## src/rtl/carry_counter_pkg.sv

```systemverilog
// Shared constants for the carry_counter slice: legal WIDTH range.
package carry_counter_pkg;
  localparam int WIDTH_MIN = 1;
  localparam int WIDTH_MAX = 64;
endpackage

```

## src/rtl/carry_incrementer.sv

```systemverilog
// Combinational WIDTH-bit incrementer built as a ripple carry chain; cin adds one.
// Zero latency, no flow control.
module carry_incrementer #(
  parameter int WIDTH = 8
) (
  input  logic [WIDTH-1:0] a,
  input  logic             cin,
  output logic [WIDTH-1:0] sum,
  output logic             cout
);

  logic [WIDTH:0] c;

  assign c[0] = cin;

  genvar i;
  for (i = 0; i < WIDTH; i++) begin : g_bit
    assign sum[i]   = a[i] ^ c[i];
    assign c[i+1]   = a[i] & c[i];
  end

  assign cout = c[WIDTH];

endmodule

```

## src/rtl/carry_counter.sv

```systemverilog
// Free-running up-counter with enable; count is registered (1 cycle after enb),
// carryout is combinational and only high when an enabled edge wraps all-ones to 0.
module carry_counter
  import carry_counter_pkg::*;
#(
  parameter int WIDTH = 8
) (
  input  logic             clk,
  input  logic             rst,
  input  logic             enb,
  output logic [WIDTH-1:0] count,
  output logic             carryout
);

  if (WIDTH < WIDTH_MIN || WIDTH > WIDTH_MAX) begin : g_bad_width
    $error("carry_counter: WIDTH must be in 1..64");
  end

  logic [WIDTH-1:0] count_nxt;

  // enb is the carry-in, so the chain's final carry is exactly enb & all-ones.
  carry_incrementer #(
    .WIDTH (WIDTH)
  ) u_inc (
    .a    (count),
    .cin  (enb),
    .sum  (count_nxt),
    .cout (carryout)
  );

  always_ff @(posedge clk) begin
    if (rst) begin
      count <= '0;
    end else if (enb) begin
      count <= count_nxt;
    end
  end

endmodule

```

## config.mk

```make
export PLATFORM = ihp-sg13g2
export DESIGN_NAME = carry_counter
export DESIGN_NICKNAME = d
export VERILOG_FILES = /design/src/rtl/carry_counter_pkg.sv /design/src/rtl/carry_incrementer.sv /design/src/rtl/carry_counter.sv
export SDC_FILE = /design/constraint.sdc
export NUM_CORES = 1
export LEC_CHECK = 0
export BUFFER_PORTS_ARGS = -buffer_cell sg13g2_buf_2
export CAP_MARGIN = 0
export CORE_AREA = 20 20 83 86
export CTS_BUF_LIST = sg13g2_buf_8
export CTS_CLUSTER_DIAMETER = 30
export DETAILED_ROUTE_END_ITERATION = 16
export DIE_AREA = 0 0 103 106
export PLACE_DENSITY = 0.36
export SLEW_MARGIN = 5
export SYNTH_ARGS = -nofsm -noshare
export SYNTH_HDL_FRONTEND = slang
export SYNTH_SLANG_ARGS = --single-unit
```

## constraint.sdc

```tcl
create_clock -name clk -period 1.1 [get_ports clk]
set_clock_uncertainty 0.05 [all_clocks]
set_input_delay 0.11 -clock clk [delete_from_list [all_inputs] [get_ports clk]]
set_output_delay 0.11 -clock clk [all_outputs]
set_load 0.005 [all_outputs]
```

==> tab_implementation.tex, run 1 <==
\begin{tabular}{lr}
\hline
Metric & Value \\
\hline
\multicolumn{2}{l}{\textbf{Global route}} \\
GR Overflow Total & 0 \\
Metal3 Resource Use GR & 0.0336 \\
Grt peak-use layer & Metal2 \\
Vias in the first global route & 319 \\
All-layer global routing usage & 0.0192 \\
Initial antenna violation count & 0 \\
Metal4 GRT Util & 0 \\
Largest net degree at the start of global routing & 8 \\
Metal2 routing resource usage after global routing & 0.0446 \\
Global-route wire length before repair & 2070 um \\
\multicolumn{2}{l}{\textbf{Die}} \\
Tap Count & 0 \\
Die width & 103 um \\
Core region area & 3770 um2 \\
Die Y & 106 um \\
Overall die area & 10,900 um2 \\
Placement Rows & 16 \\
Top-level port count & 12 \\
Initial core utilization & 0.192 \\
\multicolumn{2}{l}{\textbf{Routing}} \\
Initial DRC Count & 9 \\
Vias after detailed routing & about 310 \\
Remaining antenna violation count after routing & 0 \\
Detailed-routing iteration count for the pre-antenna-repair pass & 2 \\
\# DRC & 0 \\
Post-DR wirelength/cell & 21.1 um \\
Sum of routed wire length over all layers & 1350 um \\
Via density & around 4.8 \\
\multicolumn{2}{l}{\textbf{Critical path}} \\
Critical path arrival & about 850 ps \\
Path type of the worst setup path & reg -> out \\
Worst Reg2Reg Path Length in Cells & 5 \\
Worst R2R Start & count[2] \\
Worst-case register-to-register setup slack & 110 ps \\
Critical path capture point type & output port \\
Critical Path Start Type & flip-flop \\
CP max FO & 3 \\
Worst EP required & 940 ps \\
Endpoint of the lowest-slack register-to-register path & count[5] \\
\multicolumn{2}{l}{\textbf{STA}} \\
Final setup vio count & 0 \\
Fmax & $\sim$0.99 GHz \\
Post-route minimum period & 1010 ps \\
Setup repair after global routing missed its margin & false \\
Slew at the pin with the worst max-slew slack & $\sim$130 ps \\
Pins over their fanout limit & 0 \\
Headroom to the max-slew limit & 0.947 \\
Slew Limit Fails & 0 \\
Period utilisation layout & 0.923 \\
Setup tns final & 0 ps \\
Number of hold violations in the final report & 0 \\
\multicolumn{2}{l}{\textbf{Yosys}} \\
Unique masters post-synth & 18 \\
Synth Instances & 40 \\
Sequential cell area fraction in the yosys report & 0.540 \\
Area of the mapped netlist & 726 um2 \\
Yosys warning count & 1 \\
Area share of the largest cell type after synthesis & 0.540 \\
Main flop type after synthesis & dfrbpq\_1 \\
Leading area contributor after synthesis & dfrbpq\_1 \\
Mean post-synth cell area & 18.1 um2 \\
Ranking of synthesized cells by area & dfrbpq\_1, or3\_2, nor2\_1 \\
Number of synthesized register bits & 8 \\
\multicolumn{2}{l}{\textbf{Power and ir drop}} \\
Worst ir drop on vdd & about 2.2 mV \\
Static Leakage & 0.176 uW \\
Pwr Density & 740 nW/um2 \\
Overall power & 717 uW \\
\multicolumn{2}{l}{\textbf{Cells and area}} \\
Max FFs per register & 8 \\
Cell area after layout & around 970 um2 \\
Share of layout cells above drive strength 1 & 0.344 \\
Fill cells & approximately 280 \\
Synthesis-to-layout area growth & 33.5\% \\
Number of nets in the layout & 69 \\
Number of standard cells in the final layout excluding fillers & 64 \\
Registers with the most flip-flops & count (8) \\
Top register by number of flip-flops & count \\
Number of antenna repair diodes & 0 \\
Utilization after layout & 0.257 \\
\multicolumn{2}{l}{\textbf{Worst hold path}} \\
Worst-case hold path end point & count[4] \\
Tightest Hold Check Type & in -> reg \\
Cells on Worst Hold Path & 2 \\
Worst Hold Launch & rst \\
\multicolumn{2}{l}{\textbf{CTS}} \\
CTS buffer count & 3 \\
TritonCTS clock tree & done \\
CTS root buf & buf\_8 \\
Buffer depth of the longest clock path & 2 \\
Insertion delay to the later sink of the worst-skew pair & 120 ps \\
CTS Sinks & 8 \\
Count of H-tree levels built during CTS & 1 \\
Clock transition at path regs & 20 ps \\
\multicolumn{2}{l}{\textbf{Place}} \\
PortBufs & 11 \\
Placed insts & 58 \\
HPWL after detailed placement & 1020 um \\
Dpl cell area & 871 um2 \\
Placer's final routability congestion estimate & 0.478 \\
\multicolumn{2}{l}{\textbf{Flow run}} \\
Max capacitance violation total & 0 \\
\multicolumn{2}{l}{\textbf{Outcome}} \\
Status & complete, no violations \\
\hline
\end{tabular}
[stage by stage]
step / hold WS, ps / setup WS (ps)
3_3_place_gp: 237 / 140
5_1_grt: 113 / 9.17
4_1_cts: 106 / 26.6
2_1_floorplan: 182 / 227
6_report: 102 / 85.2
3_5_place_dp: 235 / 124
[cell usage after synthesis, drive strengths merged (2+ instances only)]
library cell and number:
nand4 2, xnor2 2, a21oi 3, buf 2
o21ai 3, or3 3, xor2 2, nand2 2
inv 2, dfrbpq 8, nor2 5
[critical path: stages, from the launching register on]
cell	delay [ps]
dfrbpq_2	190
nand4_1	120
buf_2	110
nor3_2	110
and3_1	130
buf_2	70
[routing by layer]
metal / part of all wire / routed length [um]
Metal2: 0.50 / 680
Metal3: 0.49 / 658
Metal4: 0.0081 / 11
Metal5: 0 / 0
[worst max-delay path by stage]
stage / slack [ps] / startpoint / cells after the start / endpoint
3_3_place_gp: 140 / count[0] / 5 / carryout
4_1_cts: 30 / count[0] / 5 / carryout
2_1_floorplan: 230 / count[0] / 4 / count[6]
3_5_place_dp: 120 / count[0] / 5 / carryout
6_report: 90 / count[2] / 5 / carryout
5_1_grt: 9 / count[2] / 5 / carryout
[kinds of logic after synthesis]
family / Yosys count / share of synthesized area
buffers and inverters: 4 / 0.0450
multiplexers: 1 / 0.0250
other: 1 / 0.0100
XOR/XNOR: 4 / 0.0800
AO/OA/AOI/OAI: 6 / 0.0750
flip-flops: 8 / 0.540
AND/OR/NAND/NOR: 16 / 0.225
[placed cells by master (no fill, tap or decap)]
master	count
buf_2	12
nor2_1	5
xnor2_1	2
buf_8	3
nand3_1	1
nor3_2	1
buf_1	4
dfrbpq_1	5
and3_1	1
a21oi_1	3
nand4_1	2
o21ai_1	3
or3_2	3
mux2_1	1
dfrbpq_2	3
tiehi	8
nor2b_1	1
inv_1	2
xor2_1	2
nand2_1	2
[area by class of cell]
type                            instances  area [um2]  area share
Clock buffer                            3        70.8      0.0730
Inverter                                2        10.9      0.0112
Multi-Input combinational cell         27         294       0.303
Sequential cell                         8         397       0.410
Tie cell                                8        58.1      0.0599
Timing Repair Buffer                   16         138       0.142
[what timing repair did]
action                     4_1_cts  5_1_grt
gates resized for setup          0        3
setup buffers                    1        2
setup endpoints to repair        1        4
hold buffers                     0        0
pin swaps                        0        3
[power by group]
group	internal (uW)	total [uW]	switching, uW
Combinational	13.1	27.6	14.4
Clock	200	279	79.1
Sequential	406	410	4.26
Total	619	717	97.8
No activity file was read; power rests on OpenSTA's default activity.
==> inputs of run 2 (changes only) <==
--- a/config.mk
+++ b/config.mk
@@ -5,14 +5,14 @@
 export SDC_FILE = /design/constraint.sdc
 export NUM_CORES = 1
 export LEC_CHECK = 0
-export BUFFER_PORTS_ARGS = -buffer_cell sg13g2_buf_2
 export CAP_MARGIN = 0
 export CORE_AREA = 20 20 83 86
 export CTS_BUF_LIST = sg13g2_buf_8
 export CTS_CLUSTER_DIAMETER = 30
 export DETAILED_ROUTE_END_ITERATION = 16
 export DIE_AREA = 0 0 103 106
-export PLACE_DENSITY = 0.36
+export DONT_BUFFER_PORTS = 1
+export PLACE_DENSITY = 0.32
 export SLEW_MARGIN = 5
 export SYNTH_ARGS = -nofsm -noshare
 export SYNTH_HDL_FRONTEND = slang
==> tab_implementation.tex, run 2 (synthesis gave the netlist of run 1 again) <==
\begin{tabular}{lr}
\hline
Metric & Value \\
\hline
\multicolumn{2}{l}{\textbf{Cells and area}} \\
Synthesis-to-layout area growth & 20.2\% \\
Max FFs per register & 8 \\
Most common library cell in the layout ignoring fill and taps & tiehi \\
Cell area after layout & 873 um2 \\
Commonest cells after routing, fill and taps aside & tiehi, dfrbpq\_1, nor2\_1 \\
Area of all sequential standard cells & between 300 and 400 um2 \\
Multi-input gate area in the final layout & 294 um2 \\
Number of antenna repair diodes & 0 \\
Fill cells & 270 \\
Registers with the most flip-flops & count (8) \\
Top register by number of flip-flops & count \\
Share of layout cells above drive strength 1 & 0.173 \\
Number of nets in the layout & 57 \\
\multicolumn{2}{l}{\textbf{Die}} \\
Overall die area & 10,900 um2 \\
Placement Rows & 16 \\
Die width & 103 um \\
Tap Count & 0 \\
Die Y & 106 um \\
Top-level port count & 12 \\
Initial core utilization & 0.192 \\
Core region area & 3770 um2 \\
\multicolumn{2}{l}{\textbf{STA}} \\
Period utilisation layout & 0.888 \\
Fmax & 1.02 GHz \\
Worst slack on hold paths & about 62 ps \\
Number of hold violations in the final report & 0 \\
Post-layout worst setup margin & 124 ps \\
Slew at the pin with the worst max-slew slack & around 170 ps \\
Setup tns final & 0 ps \\
Final setup vio count & 0 \\
Pins over their fanout limit & 0 \\
Slew Limit Fails & 0 \\
Setup repair after global routing missed its margin & false \\
Headroom to the max-slew limit & 0.934 \\
Post-route minimum period & 976 ps \\
\multicolumn{2}{l}{\textbf{CTS}} \\
Insertion delay to the later sink of the worst-skew pair & $\sim$120 ps \\
Count of H-tree levels built during CTS & 1 \\
CTS buffer count & 3 \\
Buffer depth of the longest clock path & 2 \\
TritonCTS clock tree & done \\
CTS Sinks & 8 \\
Clock transition at path regs & roughly 20 ps \\
Post-CTS setup buffers & 0 \\
CTS root buf & buf\_8 \\
\multicolumn{2}{l}{\textbf{Critical path}} \\
CP max FO & 8 \\
Path type of the worst setup path & reg -> out \\
Top cell family by delay on the critical path & simple AND/OR/NAND/NOR gates \\
Critical path capture point type & output port \\
Worst-path cell with the longest stage delay & dfrbpq\_2 \\
Critical Path Max Stage Delay & about 200 ps \\
CP bufs+invs & 1 \\
Worst EP required & 940 ps \\
Critical Path Start Type & flip-flop \\
Critical path arrival & 820 ps \\
Cells traversed along the worst timing path & nand4\_1 > buf\_4 > nor3\_2 > and3\_1 \\
\multicolumn{2}{l}{\textbf{Routing}} \\
Vias after detailed routing & 284 \\
Via density & 5.46 \\
Remaining antenna violation count after routing & 0 \\
Metal3 WL & 538 um \\
Metal2 wire length & just over 800 um \\
Sum of routed wire length over all layers & 1350 um \\
Length of routed Metal4 wiring & 0 um \\
Detailed-routing iteration count for the pre-antenna-repair pass & 3 \\
Initial DRC Count & 18 \\
\# DRC & 0 \\
Post-DR wirelength/cell & 25.9 um \\
Top sig layer & Metal3 \\
\multicolumn{2}{l}{\textbf{Power and ir drop}} \\
Overall power & 707 uW \\
Static Leakage & 0.183 uW \\
Pwr Density & 810 nW/um2 \\
Worst ir drop on vdd & 1.32 mV \\
\multicolumn{2}{l}{\textbf{Global route}} \\
All-layer global routing usage & 0.0196 \\
Vias in the first global route & between 300 and 400 \\
Largest net degree at the start of global routing & 9 \\
Global-route wire length before repair & 2080 um \\
Initial antenna violation count & 0 \\
GR Overflow Total & 0 \\
\multicolumn{2}{l}{\textbf{Place}} \\
HPWL after detailed placement & 1020 um \\
PortBufs & 0 \\
Placer's final routability congestion estimate & 0.474 \\
Setup slack at placement & roughly 88 ps \\
Dpl cell area & 777 um2 \\
\multicolumn{2}{l}{\textbf{Worst hold path}} \\
Tightest Hold Check Type & in -> reg \\
\multicolumn{2}{l}{\textbf{Flow run}} \\
Max capacitance violation total & 0 \\
\multicolumn{2}{l}{\textbf{Outcome}} \\
Status & complete, no violations \\
\hline
\end{tabular}
==> run 2: cell count changes in the layout (fill, tap and decap cells not counted) <==
cell	delta
buf_2	-12
buf_1	-2
dfrbpq_1	+2
dfrbpq_2	-2
buf_4	+1
dlygate4sd3_1	+1
==> run 2: final timing paths <==
kind | start | slack (ps) | endpoint | cells after the start
min | enb | 60 | count[0] | 2
max | count[2] | 120 | carryout | 4
min reg2reg | count[2] | 300 | count[2] | 2
max reg2reg | count[2] | 210 | count[6] | 4
==> run 2: what timing repair did <==
action / in CTS / in global routing
cloned: 0 / 0
hold buffers: 1 / 0
pin swaps: 0 / 2
gates resized for setup: 1 / 2
setup endpoints to repair: 1 / 1
endpoints found under the hold margin: 7 / 0
==> run 2: worst reg2reg max path, stage by stage, from the launching register on <==
cell and delay [ps]:
dfrbpq_2 200, nand4_1 100, buf_4 130, nor3_2 110, mux2_1 180
==> run 2: final cells by class <==
type	count	area share
clock buffers	3	0.0811
inverters	2	0.0125
multi-input cells	27	0.337
flip-flops and latches	8	0.451
tie cells	8	0.0665
repair buffers	4	0.0520
==> run 2: routing by layer <==
layer | vias up | GRT usage
Metal3 | 0 | 0.0263
Metal2 | 124 | 0.0566
Metal5 | - | 0
Metal4 | 0 | 0
Metal1 | 160 | -
==> run 2: metrics by stage <==
stage / utilization / instances
after global routing: 0.231 / 52
after global placement: 0.206 / 48
after floorplan: - / 47
after CTS: 0.229 / 52
after detailed placement: 0.206 / 48
final: 0.231 / 52
==> run 2: power by group <==
group	switching (uW)	total, uW	internal (uW)
clock	78.0	278	200
sequential	2.31	406	404
combinational	13.4	22.5	9.09
total	93.8	707	613
==> inputs of run 3 (changes only) <==
==> constraint.sdc (replaced) <==
create_clock -name clk -period 0.91 [get_ports clk]
set_clock_uncertainty 0.05 [all_clocks]
set_input_delay 0.091 -clock clk [delete_from_list [all_inputs] [get_ports clk]]
set_output_delay 0.091 -clock clk [all_outputs]
set_load 0.005 [all_outputs]
==> tab_implementation.tex, run 3 (synthesis gave the netlist of run 1 again) <==
\begin{tabular}{lr}
\hline
Metric & Value \\
\hline
\multicolumn{2}{l}{\textbf{Outcome}} \\
Status & complete, no violations \\
\multicolumn{2}{l}{\textbf{Place}} \\
Setup slack at placement & 43.2 ps \\
Dpl cell area & 813 um2 \\
HPWL after detailed placement & $\sim$1100 um \\
Placer's final routability congestion estimate & 0.473 \\
Placed insts & 52 \\
PortBufs & 0 \\
\multicolumn{2}{l}{\textbf{Cells and area}} \\
Commonest cells after routing, fill and taps aside & dfrbpq\_1, tiehi, buf\_1 \\
Cell area after layout & 942 um2 \\
Top register by number of flip-flops & count \\
Utilization after layout & 0.250 \\
Max FFs per register & 8 \\
Share of layout cells above drive strength 1 & 0.220 \\
Synthesis-to-layout area growth & 29.8\% \\
Number of nets in the layout & 64 \\
Registers with the most flip-flops & count (8) \\
Number of standard cells in the final layout excluding fillers & 59 \\
Number of antenna repair diodes & 0 \\
\multicolumn{2}{l}{\textbf{Die}} \\
Tap Count & 0 \\
Core region area & 3770 um2 \\
Placement Rows & 16 \\
Initial core utilization & 0.192 \\
Top-level port count & 12 \\
Overall die area & 10,900 um2 \\
Die width & 103 um \\
Die Y & 106 um \\
\multicolumn{2}{l}{\textbf{Global route}} \\
Largest net degree at the start of global routing & 10 \\
Vias in the first global route & 333 \\
Initial antenna violation count & 0 \\
GR Overflow Total & 0 \\
All-layer global routing usage & 0.0212 \\
Global-route wire length before repair & approximately 2200 um \\
\multicolumn{2}{l}{\textbf{STA}} \\
Fmax & between 1 and 1.5 GHz \\
Setup repair after global routing missed its margin & true \\
Pins over their fanout limit & 0 \\
Headroom to the max-slew limit & 0.922 \\
Period utilisation layout & 0.998 \\
Final setup vio count & 0 \\
Post-layout worst setup margin & around 1.4 ps \\
Slew at the pin with the worst max-slew slack & about 190 ps \\
Number of hold violations in the final report & 0 \\
Post-route minimum period & 909 ps \\
Slew Limit Fails & 0 \\
Setup tns final & 0 ps \\
\multicolumn{2}{l}{\textbf{CTS}} \\
Insertion delay to the later sink of the worst-skew pair & 120 ps \\
CTS buffer count & 3 \\
Buffer depth of the longest clock path & 2 \\
CTS Sinks & 8 \\
Count of H-tree levels built during CTS & 1 \\
CTS root buf & buf\_8 \\
Clock transition at path regs & 20 ps \\
TritonCTS clock tree & done \\
\multicolumn{2}{l}{\textbf{Critical path}} \\
Worst EP required & between 800 and 900 ps \\
Critical path capture point type & flip-flop \\
CP max FO & 4 \\
Worst-path cell with the longest stage delay & dfrbpq\_1 \\
Critical path arrival & 860 ps \\
Critical Path Start Type & flip-flop \\
Cells traversed along the worst timing path & nand4\_1 > buf\_4 > buf\_2 > or3\_2 > a21oi\_2 \\
Critical Path Max Stage Delay & 180 ps \\
Path type of the worst setup path & reg -> reg \\
\multicolumn{2}{l}{\textbf{Routing}} \\
Via density & 4.93 \\
Sum of routed wire length over all layers & approximately 1400 um \\
\# DRC & 0 \\
Remaining antenna violation count after routing & 0 \\
Initial DRC Count & 5 \\
Post-DR wirelength/cell & $\sim$24 um \\
Detailed-routing iteration count for the pre-antenna-repair pass & 2 \\
Vias after detailed routing & 291 \\
\multicolumn{2}{l}{\textbf{Power and ir drop}} \\
Pwr Density & just over 900 nW/um2 \\
Static Leakage & $\sim$0.18 uW \\
Worst ir drop on vdd & 2.64 mV \\
\multicolumn{2}{l}{\textbf{Worst hold path}} \\
Tightest Hold Check Type & in -> reg \\
\multicolumn{2}{l}{\textbf{Flow run}} \\
Max capacitance violation total & 0 \\
\hline
\end{tabular}
[run 3: path summary, 6_finish.rpt]
kind / from / cells after the start / slack [ps] / to
hold / removal: enb / 2 / 50 / count[0]
setup reg to reg: count[2] / 5 / 1 / count[5]
hold reg to reg: count[7] / 2 / 300 / count[7]
setup / recovery: count[2] / 5 / 1 / count[5]
[run 3: per-stage QoR]
step                      hold slack [ps]  total power [uW]
after floorplan                       163               512
after global placement                103               518
after detailed placement              101               517
after CTS                           -32.6               864
after global routing                 65.0               890
final                                54.3               862
[run 3: routing by layer]
layer   wire, um  share of wire  up-vias  GRT usage
Metal1         -              -      171          -
Metal2       867           0.60      120     0.0602
Metal3       568           0.40        0     0.0293
Metal4         0              0        0          0
Metal5         0              0        -          0
[run 3: power by group]
group          internal [uW]  switching, uW  total (uW)
Combinational           11.2           17.6        28.9
Clock                    242            101         343
Sequential               488           2.24         490
[run 3: cell type report]
cell class | instances | area [um2]
Fill cell | 266 | 2830
Sequential cell | 8 | 392
Multi-Input combinational cell | 27 | 310
Timing Repair Buffer | 11 | 99.8
Clock buffer | 3 | 70.8
Tie cell | 8 | 58.1
Inverter | 2 | 10.9
[run 3: worst max-delay path: cells and delay by family, from the launching register on]
family,cells,cell delay (ps)
buf+inv,2,200
simple gates,2,290
flops,1,180
compound gates,1,70
[run 3: what timing repair did]
item / CTS / global route
resized for setup: 0 / 4
hold endpoints to repair: 7 / 7
setup buffers: 3 / 0
endpoints found under the setup margin: 1 / 5
gates cloned: 0 / 0
pin swaps: 3 / 2
